===== src/rtl/compare_unit.sv =====
// compare_unit
//   Registered magnitude comparator. Both operands are compared under the
//   unsigned and the two's-complement signed interpretation in the same cycle.
//   One cycle of latency and one result per cycle. There is no handshake.
//
// Ports
//   clk    : system clock, rising edge
//   reset  : synchronous, active-high; clears every output register
//   a, b   : WIDTH-bit operands
//   ans1   : unsigned flag word  {0.., DIS, LT, EQ, GT}
//   ans2   : signed flag word    {0.., DIS, LT, EQ, GT}
//   ans3   : signed maximum of a and b (a when the two are equal)
module compare_unit #(
    parameter int unsigned WIDTH = 4
) (
    input  logic             clk,
    input  logic             reset,
    input  logic [WIDTH-1:0] a,
    input  logic [WIDTH-1:0] b,
    output logic [WIDTH-1:0] ans1,
    output logic [WIDTH-1:0] ans2,
    output logic [WIDTH-1:0] ans3
);

    logic             eq;
    logic             ugt;
    logic             ult;
    logic             sgt;
    logic             slt;
    logic             dis;
    logic [WIDTH-1:0] uflags;
    logic [WIDTH-1:0] sflags;
    logic [WIDTH-1:0] smax;

    always_comb begin
        eq  = (a == b);
        ugt = (a > b);
        ult = (a < b);
        sgt = ($signed(a) > $signed(b));
        slt = ($signed(a) < $signed(b));
        // The two orderings disagree only when the sign bits differ.
        // Differing MSBs already imply that a != b.
        dis = a[WIDTH-1] ^ b[WIDTH-1];

        uflags    = '0;
        uflags[0] = ugt;
        uflags[1] = eq;
        uflags[2] = ult;
        uflags[3] = dis;

        sflags    = '0;
        sflags[0] = sgt;
        sflags[1] = eq;
        sflags[2] = slt;
        sflags[3] = dis;

        smax = slt ? b : a;
    end

    always_ff @(posedge clk) begin
        if (reset) begin
            ans1 <= '0;
            ans2 <= '0;
            ans3 <= '0;
        end else begin
            ans1 <= uflags;
            ans2 <= sflags;
            ans3 <= smax;
        end
    end

endmodule


===== config.mk =====
export PLATFORM = asap7
export DESIGN_NAME = compare_unit
export DESIGN_NICKNAME = d
export VERILOG_FILES = /design/src/rtl/compare_unit.sv
export SDC_FILE = /design/constraint.sdc
export NUM_CORES = 1
export LEC_CHECK = 0
export BUFFER_PORTS_ARGS = -buffer_cell BUFx2_ASAP7_75t_R
export CAP_MARGIN = 15
export CELL_PAD_IN_SITES_DETAIL_PLACEMENT = 1
export CELL_PAD_IN_SITES_GLOBAL_PLACEMENT = 2
export CORE_MARGIN = 0.75
export CORE_UTILIZATION = 30
export CORNER = TC
export CTS_BUF_LIST = BUFx8_ASAP7_75t_R
export CTS_CLUSTER_DIAMETER = 40
export CTS_CLUSTER_SIZE = 40
export DETAILED_ROUTE_END_ITERATION = 6
export HOLD_SLACK_MARGIN = 8.0
export PLACE_DENSITY_LB_ADDON = 0.1
export SYNTH_ARGS = -nofsm -noshare
export SYNTH_HDL_FRONTEND = slang
export SYNTH_SLANG_ARGS = --single-unit
export TNS_END_PERCENT = 100

===== constraint.sdc =====
# times in ps, capacitances in fF
create_clock -name clk -period 161 [get_ports clk]
set_input_delay 16.1 -clock clk [delete_from_list [all_inputs] [get_ports clk]]
set_output_delay 16.1 -clock clk [all_outputs]
set_load 2 [all_outputs]

===== asap7_excerpts/config.mk =====
# Excerpt of asap7/config.mk
# The design's config.mk overrides what is set with ?=.
export DONT_USE_CELLS          = *x1p*_ASAP7* *xp*_ASAP7*
export DONT_USE_CELLS          += SDF* ICG*
export IO_PLACER_H             ?= M4
export IO_PLACER_V             ?= M5
export PLACE_DENSITY ?= 0.60
export MIN_ROUTING_LAYER       ?= M2
export MIN_CLK_ROUTING_LAYER   ?= M4
export MAX_ROUTING_LAYER       ?= M7

===== asap7_excerpts/tech.lef =====
# Excerpt of asap7/lef/asap7_tech_1x_201209.lef
LAYER M2
  TYPE ROUTING ;
  DIRECTION HORIZONTAL ;
  WIDTH 0.018 ;
  PITCH 0.045 0.036 ;
END M2
LAYER M3
  TYPE ROUTING ;
  DIRECTION VERTICAL ;
  PITCH 0.036 ;
  WIDTH 0.018 ;
END M3
LAYER M4
  TYPE ROUTING ;
  DIRECTION HORIZONTAL ;
  PITCH 0.048 ;
  WIDTH 0.024 ;
END M4
LAYER M5
  TYPE ROUTING ;
  DIRECTION VERTICAL ;
  PITCH 0.048 ;
  WIDTH 0.024 ;
END M5
LAYER M6
  TYPE ROUTING ;
  DIRECTION HORIZONTAL ;
  PITCH 0.064 ;
  WIDTH 0.032 ;
END M6
LAYER M7
  TYPE ROUTING ;
  DIRECTION VERTICAL ;
  PITCH 0.064 ;
  WIDTH 0.032 ;
  TYPE ROUTING ;
  DIRECTION VERTICAL ;
END M7
# Excerpt of asap7/lef/asap7sc7p5t_28_R_1x_220121a.lef
SITE asap7sc7p5t
  CLASS CORE ;
  SIZE 0.054 BY 0.270 ;
END asap7sc7p5t

===== asap7_excerpts/setRC.tcl =====
# Excerpt of asap7/setRC.tcl
# Resistance in kohm and capacitance in fF, per um of wire. Final timing uses extracted values instead.
set_layer_rc -layer M2 -resistance 4.62311E-02 -capacitance 1.84542E-01
set_layer_rc -layer M3 -resistance 3.63251E-02 -capacitance 1.53955E-01
set_layer_rc -layer M4 -resistance 2.03083E-02 -capacitance 1.89434E-01
set_layer_rc -layer M5 -resistance 1.93005E-02 -capacitance 1.71593E-01
set_layer_rc -layer M6 -resistance 1.18619E-02 -capacitance 1.76146E-01
set_layer_rc -layer M7 -resistance 1.25311E-02 -capacitance 1.47030E-01
set_wire_rc -signal -resistance 3.23151E-02 -capacitance 1.73323E-01
set_wire_rc -clock -resistance 5.13971E-02 -capacitance 1.44549E-01

===== asap7_excerpts/cells.lib =====
/* An excerpt, not the whole library; the values are those that the flow read. It holds, for a
   selection of cell families, the type with the most total area after synthesis (run 1). It also
   covers part of the worst setup path after layout (run 1). Some of that path's arcs have their
   delay table, in full. Units and nominal conditions, the same in each file, are given once.
   Everything else is left out. */
/* asap7/lib/NLDM/asap7sc7p5t_INVBUF_RVT_TT_nldm_220122.lib.gz */
library (asap7sc7p5t_INVBUF_RVT_TT_nldm_211120) {
  delay_model : table_lookup;
  capacitive_load_unit (1,ff);
  leakage_power_unit : "1pW";
  time_unit : "1ps";
  voltage_unit : "1V";
  nom_temperature : 25;
  nom_voltage : 0.7;
  operating_conditions (PVT_0P7V_25C) {
    process : 1;
    temperature : 25;
    voltage : 0.7;
  }
  lu_table_template (delay_template_7x7_x1) {
    variable_1 : input_net_transition;
    variable_2 : total_output_net_capacitance;
  }
  cell (INVx1_ASAP7_75t_R) {
    area : 0.04374;
    leakage_power () {
      value : 51.1588;
    }
    pin (Y) {
      direction : output;
      function : "!A";
      timing () {
        related_pin : "A";
        timing_sense : negative_unate;
        timing_type : combinational;
        cell_rise (delay_template_7x7_x1) {
          index_1 ("5, 10, 20, 40, 80, 160, 320");
          index_2 ("0.72, 1.44, 2.88, 5.76, 11.52, 23.04, 46.08");
          values ( \
            "6.90715, 9.84125, 15.5755, 26.9756, 49.6911, 95.0852, 185.841", \
            "8.69936, 11.6159, 17.3129, 28.738, 51.4415, 96.774, 187.526", \
            "11.5932, 15.2686, 21.1646, 32.4575, 55.0418, 100.506, 191.151", \
            "15.6899, 20.6986, 28.2361, 39.9619, 62.513, 107.798, 198.791", \
            "21.0838, 28.1233, 38.7407, 54.3196, 77.9532, 123.03, 213.516", \
            "28.5652, 38.3047, 53.061, 74.7708, 106.1, 154.007, 243.749", \
            "38.8422, 52.0426, 72.259, 102.852, 146.785, 210.057, 305.864" \
          );
        }
      }
    }
    pin (A) {
      direction : input;
      capacitance : 0.619928;
    }
  }
}
/* asap7/lib/NLDM/asap7sc7p5t_SEQ_RVT_TT_nldm_220123.lib */
library (asap7sc7p5t_SEQ_RVT_TT_nldm_220123) {
  lu_table_template (delay_template_7x7) {
    variable_1 : input_net_transition;
    variable_2 : total_output_net_capacitance;
  }
  cell (DFFHQNx1_ASAP7_75t_R) {
    area : 0.2916;
    leakage_power () {
      value : 229.737;
    }
    pin (QN) {
      direction : output;
      function : "IQN";
      timing () {
        related_pin : "CLK";
        timing_sense : non_unate;
        timing_type : rising_edge;
        cell_fall (delay_template_7x7) {
          index_1 ("5, 10, 20, 40, 80, 160, 320");
          index_2 ("0.72, 1.44, 2.88, 5.76, 11.52, 23.04, 46.08");
          values ( \
            "45.3965, 50.6291, 58.9449, 71.3712, 92.0028, 130.155, 205.035", \
            "47.1353, 52.3665, 60.6831, 73.1098, 93.7363, 131.906, 206.78", \
            "50.4067, 55.6394, 63.9543, 76.3841, 97.0178, 135.181, 210.049", \
            "56.0443, 61.2689, 69.5821, 82.014, 102.663, 140.816, 215.688", \
            "63.7522, 69.0054, 77.3232, 89.7627, 110.403, 148.556, 223.446", \
            "74.2208, 79.4393, 87.7537, 100.194, 120.85, 159.017, 233.905", \
            "88.24, 93.4425, 101.744, 114.199, 134.848, 173.039, 247.907" \
          );
        }
      }
    }
    pin (CLK) {
      direction : input;
      capacitance : 0.474736;
    }
    pin (D) {
      direction : input;
      capacitance : 0.558822;
    }
    ff (IQN,IQNN) {
      clocked_on : "CLK";
      next_state : "!D";
    }
  }
}
/* asap7/lib/NLDM/asap7sc7p5t_SIMPLE_RVT_TT_nldm_211120.lib.gz */
library (asap7sc7p5t_SIMPLE_RVT_TT_nldm_211120) {
  cell (XNOR2x2_ASAP7_75t_R) {
    area : 0.16038;
    leakage_power () {
      value : 236.537;
    }
    pin (Y) {
      direction : output;
      function : "(A * B) + (!A * !B)";
    }
    pin (A) {
      direction : input;
      capacitance : 0.972655;
    }
    pin (B) {
      direction : input;
      capacitance : 0.940348;
    }
  }
}

# After elaboration in Yosys (flattened, before gate mapping)
# Index checks and enable logic that the tools add are counted.
# word_totals
regBits	12
out_inout_bits	12
wordCells	10
inputBits	10
# classes
n_bitwise	1
magnitude_cmp	4
n_eq_ne	1
n_mux	1
# ops
operator	count
> comparator 4 bit	2
less-than comparator 4 bit	2
equality test 4 bit	1
2-to-1 mux 4 bit	1
bitwise XOR 1 bit	1

# Depth between registers and ports, before layout
# Gate-level depths: netlist (run 1).
# logic_depth
ltp_word	2
depth_mapped	5
mapped_depth_nobuf	4

# Least setup slack after synthesis (run 1)
# OpenSTA, ideal clock, no wires.
# synth_path
path_kind	input to register
from	in b[3]
to	reg ans3[0]
n_path_buf	0
required_time_ps	141.7
stages	4
setup_time_ps	19.3
slack_ps	16.3
arrival_time_ps	125.4
path_cell_list	XNOR2x2 -> OA21x2 -> AND3x1 -> AO211x2
# synth_via
elab_chain_cells	2
# synth_rtl
item	line_no	text
start: declaration	19	input logic [WIDTH-1:0] b,
less-than comparator 4 bit	40	slt = ($signed(a) < $signed(b));
2-to-1 mux 4 bit	57	smax = slt ? b : a;
end signal: assignment	68	ans3 <= smax;
end: declaration	22	output logic [WIDTH-1:0] ans3
# Every way passes these cells.
# A chain may end at the register's enable or synchronous reset.

# The excerpt's cells in the synthesized netlist (run 1)
# synth_cell_usage
lib_cell	count	area_um2
DFFHQNx1	10	2.916
INVx1	17	0.744
XNOR2x2	4	0.642
other types (20)	39	4.680
all cells	70	8.981

# Cell delays on the worst setup path of the routed design (run 1)
# Loads are pin plus wire capacitance. Wire resistance can move a delay away from a plain table lookup.
# layout_path_start
path_kind	register to output
launch_clk_at_ps	42.0
# layout_path_arcs
lib_cell	pins	edge_in_out	wire_delay_in_ps	input_slew_ps	fanout	load_cap_fF	cell_delay_ps
DFFHQNx1	CLK to QN	rise to fall	0.0	11.2	1	0.71	47.4
INVx1	A to Y	fall to rise	0.1	18.2	2	1.17	13.2
BUFx2	A to Y	rise to rise	0.1	15.3	1	2.14	22.2
# layout_path_end
arrival_time_ps	125.2
required_time_ps	144.9
slack_ps	19.7

==> metrics.md, run 1 <==
| Metric | Value |
|---|---|
| Commonest cells in the netlist | INVx1 (17), DFFHQNx1 (10), OA211x2 (5), OA21x2 (5), XNOR2x2 (4) |
| Final setup margin | 19.7 ps |
| Worst-margin pin slew | 41.7 ps |
| Clock Pin Slew Worst Setup and Hold Paths | 11 ps |
| Max Transition Viols Final | 0 |
| Hold worst-path end | ans3[3] |
| Layout area overhead | 46.3% |
| CP delay by family, top | flip-flops |
| Utilization after layout | 44.6% |
| WL/cell | 1.12 um |
| Gp weighted congestion | 0.473 |
| Outcome | complete, no violations |
| GR Util All Layers | 4.55% |
| Fin nets | 115 |
| Number of routed nets with antenna violations | 0 |
| Max_slew headroom | 87.0% |
| Die Ht | 6.97 um |
| RSZ-0062 raised after global routing | false |
| Antenna diodes | 0 |
| Vias/cell | 4.74 |
| Layout cell share with drive strength beyond 1 | 57.7% |
| Design Power | 256 uW |
| M3 GRT Util | 9.25% |
| Post_cts resized | 0 |
| Rows | 20 |
| Final min period | 141 ps |
| DIE AREA | 48.6 um2 |
| M4 Usage GRT | 1.20% |
| DRC Markers | 0 |
| Maximum VDD drop | 8.10 mV |
| CP startpoint kind | flop |
| Area leader, netlist | DFFHQNx1 |
| Detail Placement HPWL | 147 um |
| CTS tree | built |
| Placed cells | 140 |
| Final setup fails | 0 |
| Setup TNS | 0 ps |
| Cells along the critical path | INVx1 > BUFx2 |
| DR pass1 iterations | 2 |
| Max_cap viols | 0 |
| CTS root buffer | BUFx8 |
| Critical path class | flop to primary output |
| WP depth | 2 |
| Highest net fanout along the worst path | 2 |
| Setup crit end kind | primary output |
| Synth Cell Area | 8.98 um2 |
| Die Wd | 6.97 um |
| CTS Sinks | 10 |
| Synth Net Count | 80 |
| Required @ worst endpoint | 145 ps |
| H-tree lvl count | 1 |
| Syn Inst Count | 70 |
| Post-CTS Hold Fix Bufs | 0 |
| Hold depth | 3 |
| Synth top area share | 32.5% |
| Vias in the first global route | 698 |
| Hold Vio Cnt, Final | 0 |
| DRT Wirelength | 161 um |
| Fmax | 7.08 GHz |
| Number of setup buffers added after CTS | 0 |
| PortBufs | 21 |
| Dpl cell area | 12.4 um2 |
| Crit-path slowest cell | DFFHQNx1 |
| Total number of vias | 683 |
| Post-Layout Cell Count | 144 |
| First-pass GRT wire length | 282 um |
| Avg Inst Size Synth | 0.128 um2 |
| CP peak stage delay | 47 ps |
| Busiest grt layer | M3 |
| CORE AREA | 29.5 um2 |
| Synth Register Bits | 10 |
| Synth cell types | 23 |
| Power Density | 19500 mW/mm2 |
| CP Buf/Inv Count | 2 |
| CTS Buf Count | 3 |
| Synth warnings | 1 |
| Post-synth ARST share | 0% |
| Filler instances | 210 |
| Seq/Total Area, Yosys | 32.5% |
| CP Data Arrival Time | 125 ps |
| Total grt overflow | 0 |
| Final hold slack | 13.1 ps |
| Fin area | 13.1 um2 |
| M2 usage | 8.55% |
| Initial DRC count | 2 |
| Largest net degree at the start of global routing | 8 |
| CTS Buffer Depth | 2 |
| Cell with the most instances after synthesis | INVx1 |
| Worst Min Path Start | b[3] |
| Leakage | 10.4 nW |
| Most common flop cell mapped by yosys | DFFHQNx1 |
| Period utilization | 87.8% |
| Initial Util | 30.5% |
| # IOs | 22 |
| HP Class | input pin to flop |
| Dpl ws | -9.09 ps |
| Synth area leaders | DFFHQNx1 (32%), INVx1 (8.3%), XNOR2x2 (7.1%) |
how the worst max path moves through the flow:
| stage | end | slack [ps] | startpoint |
|---|---|---|---|
| after detailed placement | ans3[0] | -9 | b[3] |
| after global routing | ans2[3] | 14 | ans1[3] |
| after CTS | ans1[3] | 19 | ans1[3] |
| after global placement | ans3[1] | -6 | b[3] |
| after floorplan | ans3[0] | 16 | b[3] |
| final | ans2[3] | 20 | ans1[3] |
cells in the final DEF (no fill, tap or decap):
cell type	count
OA31x2	1
AND3x1	3
AO21x1	1
INVx1	17
AO211x2	2
XNOR2x2	4
BUFx3	12
OA211x2	5
OAI21x1	2
OR3x1	1
AOI221x1	2
AND2x2	2
BUFx8	4
MAJx2	1
OR2x2	1
AND4x2	1
NAND2x1	2
AO32x1	2
NOR2x1	2
BUFx2	21
INVx6	1
DFFHQNx1	10
NOR3x1	2
OA21x2	5
cells by family (layout without fill, tap and decap cells):
logic type,Yosys count,in the layout,synth area share (%)
AO/OA/AOI/OAI,20,20,30.5
XOR/XNOR,4,4,7.14
adder cells (fa/ha/maj),1,1,1.46
buffers and inverters,21,55,12.8
flip-flops,10,10,32.5
AND/OR/NAND/NOR,14,14,15.6
state kept, by name, indices dropped and copies added (netlist names):
signal and count:
ans1 4, ans3 4, ans2 2
per-layer routing:
layer  wire length [um]  share of wire, %
M2                   64                40
M3                   78                48
M4                    9               5.6
M5                    9               5.6
M6                    0                 0
M7                    0                 0
report_power, final:
group          leakage (nW)  total (mW)  switching [mW]  internal, mW
clock                 0.955       0.110          0.0266        0.0836
combinational          7.21      0.0626          0.0298        0.0327
sequential             2.27      0.0832         0.00159        0.0816
area by class of cell:
class | count | area [um2] | share of cell area (%)
flip-flops and latches | 10 | 2.92 | 22.2
repair buffers | 33 | 2.58 | 19.6
well taps | 40 | 1.17 | 8.88
inverters | 18 | 0.860 | 6.55
multi-input cells | 39 | 4.91 | 37.4
clock buffers | 4 | 0.700 | 5.33
(Power assumes the default switching activity.)
==> run 2, diff against run 1 <==
Settings changed: CORE_UTILIZATION 30 to 32, CTS_CLUSTER_SIZE 40 to 8.
==> metrics.md, run 2 (same netlist as run 1, synthesis figures left out) <==
| Metric | Value |
|---|---|
| Placed cells | 138 (-1.4%) |
| Fin area | 12.9 um2 (-1.8%) |
| Final setup fails | 0 (unchanged) |
| First-pass GRT wire length | 259 um (-8.2%) |
| DR pass1 iterations | 2 (unchanged) |
| # IOs | 22 (unchanged) |
| Post_cts resized | 0 (unchanged) |
| Largest regs | ans1 (4), ans3 (4), ans2 (2) |
| GR Util All Layers | 4.68% (+0.13 points) |
| Post-CTS Hold Fix Bufs | 0 (unchanged) |
| CP Data Arrival Time | 124 ps (about the same) |
| Worst-margin pin slew | 42.0 ps (+0.289 ps) |
| Final hold slack | 13.6 ps (+0.510 ps) |
| Critical path class | flop to primary output |
| HP Class | input pin to flop |
| CP Buf/Inv Count | 2 (unchanged) |
| DRC Markers | 0 (unchanged) |
| Period utilization | 86.9% (-0.82 points) |
| Worst Min Path Start | b[3] |
| Filler instances | 204 (-2.9%) |
| Crit-path slowest cell | DFFHQNx1 |
| Detail Placement HPWL | 146 um (-1.2%) |
| Power Density | 18100 mW/mm2 (-7.2%) |
| CTS Buf Count | 3 (unchanged) |
| Largest net degree at the start of global routing | 8 (unchanged) |
| Commonest non-fill, non-tap cell in the layout | BUFx2 |
| Hold Vio Cnt, Final | 0 (unchanged) |
| CTS tree | built |
| RSZ-0062 raised after global routing | false |
| Setup crit end kind | primary output |
| CTS root buffer | BUFx8 |
| Initial DRC count | 10 (+8) |
| Layout area overhead | 43.7% |
| WL/cell | 1.14 um (+2.1%) |
| Required @ worst endpoint | 145 ps (about the same) |
| Gp weighted congestion | 0.485 (+2.4%) |
| Maximum VDD drop | 7.01 mV (-14%) |
| Final min period | 140 ps (-1.32 ps) |
| WP depth | 2 (unchanged) |
| Fin nets | 115 (unchanged) |
| Commonest cells after routing, fill and taps aside | BUFx2 (21), INVx1 (17), BUFx3 (12) |
| Number of routed nets with antenna violations | 0 (unchanged) |
| PortBufs | 21 (unchanged) |
| Dpl cell area | 12.4 um2 (-0.47%) |
| Die Ht | 6.80 um (-2.5%) |
| Max_cap viols | 0 (unchanged) |
| Hold depth | 3 (unchanged) |
| Vias in the first global route | 692 (-0.86%) |
| H-tree lvl count | 1 (unchanged) |
| Leakage | 10.2 nW (-2.3%) |
| Total number of vias | 707 (+3.5%) |
| Fmax | 7.14 GHz (+0.94%) |
| Max Transition Viols Final | 0 (unchanged) |
| Clock Pin Slew Worst Setup and Hold Paths | 11 ps (about the same) |
| Post-Layout Cell Count | 141 (-2.1%) |
| Total grt overflow | 0 (unchanged) |
| Max_slew headroom | 86.9% (-0.090 points) |
| DIE AREA | 46.2 um2 (-4.9%) |
| Initial Util | 33.4% (+2.9 points) |
| Cells along the critical path | INVx1 > BUFx2 |
| Number of setup buffers added after CTS | 0 (unchanged) |
| Hold worst-path end | ans3[3] |
| CTS Buffer Depth | 2 (unchanged) |
| CP startpoint kind | flop |
| Rows | 19 (-5.0%) |
| Highest net fanout along the worst path | 2 (unchanged) |
| CORE AREA | 26.9 um2 (-8.8%) |
| CP delay by family, top | flip-flops |
| CTS Sinks | 10 (unchanged) |
| Antenna diodes | 0 (unchanged) |
| Vias/cell | 5.01 (+5.7%) |
| Die Wd | 6.80 um (-2.5%) |
| Outcome | complete, no violations |
| Layout cell share with drive strength beyond 1 | 57.3% (-0.41 points) |
| CP peak stage delay | 47 ps (about the same) |
| DRT Wirelength | 161 um (unchanged) |
run 2: changes by cell type in the layout (fill, tap and decap cells not counted):
cell / before / now
BUFx8: 4 / 3
run 2: tightest hold or removal path, delay by kind of cell:
kind,cells,cell delay [ps]
buf+inv,2,36
simple gates,1,15
run 2: per-layer routing:
layer | vias up | global-route usage [%] | wire (um)
M7 | - | 0 | 0
M5 | 0 | 3.18 | 9
M4 | 11 | 1.44 | 11
M1 | 300 | - | -
M3 | 30 | 9.44 | 77
M6 | 0 | 0 | 0
M2 | 366 | 8.89 | 63
run 2: worst max path at each step:
stage	start	end	slack (ps)
floorplan	b[3]	ans3[0]	16
global placement	b[3]	ans3[1]	-6
detailed placement	b[3]	ans3[1]	-8
CTS	ans1[3]	ans2[3]	20
global route	ans1[3]	ans1[3]	17
finish	ans1[3]	ans2[3]	21
run 2: metrics by stage:
stage	power [mW]	util, %	setup slack (ps)	TNS (ps)
floorplan	0.125	-	16.3	0
global placement	0.148	46.1	-5.84	-12.8
detailed placement	0.148	46.1	-8.08	-17.7
CTS	0.235	48.0	19.8	0
global route	0.241	48.0	17.3	0
finish	0.233	48.0	21.0	0
run 2: layout make-up:
type / count / area (um2) / area share [%]
inverters: 18 / 0.860 / 6.67
repair buffers: 33 / 2.58 / 20.0
multi-input cells: 39 / 4.91 / 38.1
clock buffers: 3 / 0.525 / 4.07
well taps: 38 / 1.11 / 8.59
flip-flops and latches: 10 / 2.92 / 22.6
run 2: report_power, final:
part / switching, mW / leakage (nW) / total [mW] / internal, mW
Sequential: 0.00160 / 2.27 / 0.0832 / 0.0816
Combinational: 0.0300 / 7.21 / 0.0627 / 0.0327
Clock: 0.0243 / 0.716 / 0.0872 / 0.0629
Total: 0.0559 / 10.2 / 0.233 / 0.177
==> run 3, diff against run 2 <==
Settings changed: ABC_AREA set to 1, CORE_UTILIZATION 32 to 31.
==> metrics.md, run 3 <==
| Metric | Value |
|---|---|
| HP Class | input pin to flop |
| WL/cell | 0.972 um (-15%) |
| GR Util All Layers | 4.43% (-0.25 points) |
| Synth Cell Area | 8.68 um2 (-3.4%) |
| CORE AREA | 26.9 um2 (unchanged) |
| Design Power | 256 uW (+9.6%) |
| Clock Pin Slew Worst Setup and Hold Paths | 11 ps (about the same) |
| DRC Markers | 0 (unchanged) |
| CTS Buffer Depth | 2 (unchanged) |
| Filler instances | 201 (-1.5%) |
| Synth area leaders | DFFHQNx1 (34%), INVx1 (8.6%), OAI21x1 (8.1%) |
| Die Ht | 6.79 um (-0.10%) |
| Max_cap viols | 0 (unchanged) |
| Number of setup buffers added after CTS | 0 (unchanged) |
| Post-synth ARST share | 0% (unchanged) |
| DR pass1 iterations | 2 (unchanged) |
| Total grt overflow | 0 (unchanged) |
| Leakage | 10.2 nW (about the same) |
| Largest net degree at the start of global routing | 7 (-1) |
| Synth top area share | 33.6% (+1.1 points) |
| Dpl cell area | 12.1 um2 (-2.6%) |
| CTS Buf Count | 3 (unchanged) |
| Highest net fanout along the worst path | 2 (unchanged) |
| CP peak stage delay | 47 ps (about the same) |
| DIE AREA | 46.1 um2 (-0.21%) |
| Synth Register Bits | 10 (unchanged) |
| Layout cell share with drive strength beyond 1 | 47.7% (-9.6 points) |
| Synth Net Count | 82 (+2.5%) |
| Worst-margin pin slew | 53.0 ps (+11.0 ps) |
| First-pass GRT wire length | 242 um (-6.6%) |
| Total number of vias | 621 (-12%) |
| Layout area overhead | 48.7% |
| Vias/cell | 4.28 (-15%) |
| Setup crit end kind | primary output |
| PortBufs | 21 (unchanged) |
| Power Density | 19800 mW/mm2 (+9.6%) |
| DRT Wirelength | 141 um (-12%) |
| Commonest non-fill, non-tap cell in the layout | BUFx2 |
| Period utilization | 87.1% (+0.12 points) |
| Most common flop cell mapped by yosys | DFFHQNx1 |
| Initial DRC count | 6 (-4) |
| Commonest cells after routing, fill and taps aside | BUFx2 (23), INVx1 (17), BUFx3 (11) |
| Avg Inst Size Synth | 0.120 um2 (-6.1%) |
| Outcome | complete, no violations |
| Antenna diodes | 0 (unchanged) |
| # IOs | 22 (unchanged) |
| Sw Ratio | 24.1% (+0.077 points) |
| Critical path class | flop to primary output |
| Int Power | 194 uW (+9.5%) |
| Commonest cells in the netlist | INVx1 (17), DFFHQNx1 (10), NOR2x1 (6), OAI21x1 (6), AOI21x1 (5) |
| Seq/Total Area, Yosys | 33.6% (+1.1 points) |
| CTS Sinks | 10 (unchanged) |
| CTS root buffer | BUFx8 |
| Vias in the first global route | 666 (-3.8%) |
| Initial Util | 32.3% (-1.1 points) |
| Largest regs | ans1 (4), ans3 (4), ans2 (2) |
| Maximum VDD drop | 8.69 mV (+24%) |
| Synth cell types | 21 (-8.7%) |
| Max_slew headroom | 83.4% (-3.4 points) |
| Cells along the critical path | INVx1 > BUFx2 |
| Area leader, netlist | DFFHQNx1 |
| Fin area | 12.9 um2 (unchanged) |
| Detail Placement HPWL | 135 um (-7.1%) |
| CP Buf/Inv Count | 2 (unchanged) |
| Final min period | 140 ps (+0.196 ps) |
| RSZ-0062 raised after global routing | false |
| Number of routed nets with antenna violations | 0 (unchanged) |
| CP Data Arrival Time | 124 ps (about the same) |
| Clock power share | 42.9% (+5.5 points) |
| Flop pwr share | 32.3% (-3.4 points) |
| Worst Min Path Start | reset |
| H-tree lvl count | 1 (unchanged) |
| Comb power frac | 24.8% (-2.1 points) |
| Fin nets | 118 (+2.6%) |
| Crit-path slowest cell | DFFHQNx1 |
| Required @ worst endpoint | 145 ps (about the same) |
| Rows | 19 (unchanged) |
| Switching Power | 61.5 uW (+10%) |
| Hold Vio Cnt, Final | 0 (unchanged) |
| CP startpoint | ans1[3] |
| Fmax | 7.13 GHz (-0.14%) |
| Final hold slack | 8.15 ps (-5.42 ps) |
| CTS tree | built |
| Final setup fails | 0 (unchanged) |
| CP delay by family, top | flip-flops |
| CP startpoint kind | flop |
| Max Transition Viols Final | 0 (unchanged) |
| Cell with the most instances after synthesis | INVx1 |
| Syn Inst Count | 72 (+2.9%) |
| Synth warnings | 1 (unchanged) |
| Die Wd | 6.79 um (-0.10%) |
| Gp weighted congestion | 0.488 (+0.72%) |
-- run 3: layer usage --
metal  vias to the layer above  routed length, um  track usage [%]
M6                           0                  0                0
M3                          25                 69             9.51
M4                          13                 12             1.94
M1                         281                  -                -
M2                         302                 47             6.86
M7                           -                  0                0
M5                           0                 11             3.41
-- run 3: metrics by stage --
step	instances	setup slack, ps	util [%]	TNS, ps
6_report	145	20.8	48.0	0
5_1_grt	145	14.8	48.0	0
2_1_floorplan	72	19.9	-	0
3_3_place_gp	139	-14.0	44.9	-59.1
3_5_place_dp	139	-13.0	44.9	-60.9
4_1_cts	145	19.8	48.0	0
-- run 3: power groups by stage --
stage / clock, mW / combinational (mW) / sequential (mW)
floorplan: 0 / 0.0399 / 0.0842
global placement: 0 / 0.0628 / 0.0842
detailed placement: 0 / 0.0635 / 0.0843
CTS: 0.111 / 0.0643 / 0.0826
global route: 0.113 / 0.0672 / 0.0829
finish: 0.110 / 0.0634 / 0.0825
-- run 3: final timing paths --
check,cells past startpoint,slack (ps),end
max,2,21,ans1[3]
min,3,8,ans3[1]
-- run 3: repair_timing --
action | CTS | global route
hold buffers | 2 | 0
hold endpoints to repair | 2 | 0
gates resized for setup | 0 | 0
-- run 3: cell families after synthesis --
kind of cell,synth area share [%]
AOI/OAI and AO/OA,18.3
xor gates and xnor gates,5.71
buffers and inverters,13.3
DFF,33.6
and+or+nand+nor,29.1
-- run 3: area by class of cell --
cell class	count	area (um2)	share of cell area, %
sequential	10	2.92	22.6
timing repair buffer	34	2.64	20.5
tap	38	1.11	8.59
multi-input combinational	39	4.61	35.7
clock buffer	4	0.700	5.42
inverter	20	0.933	7.23
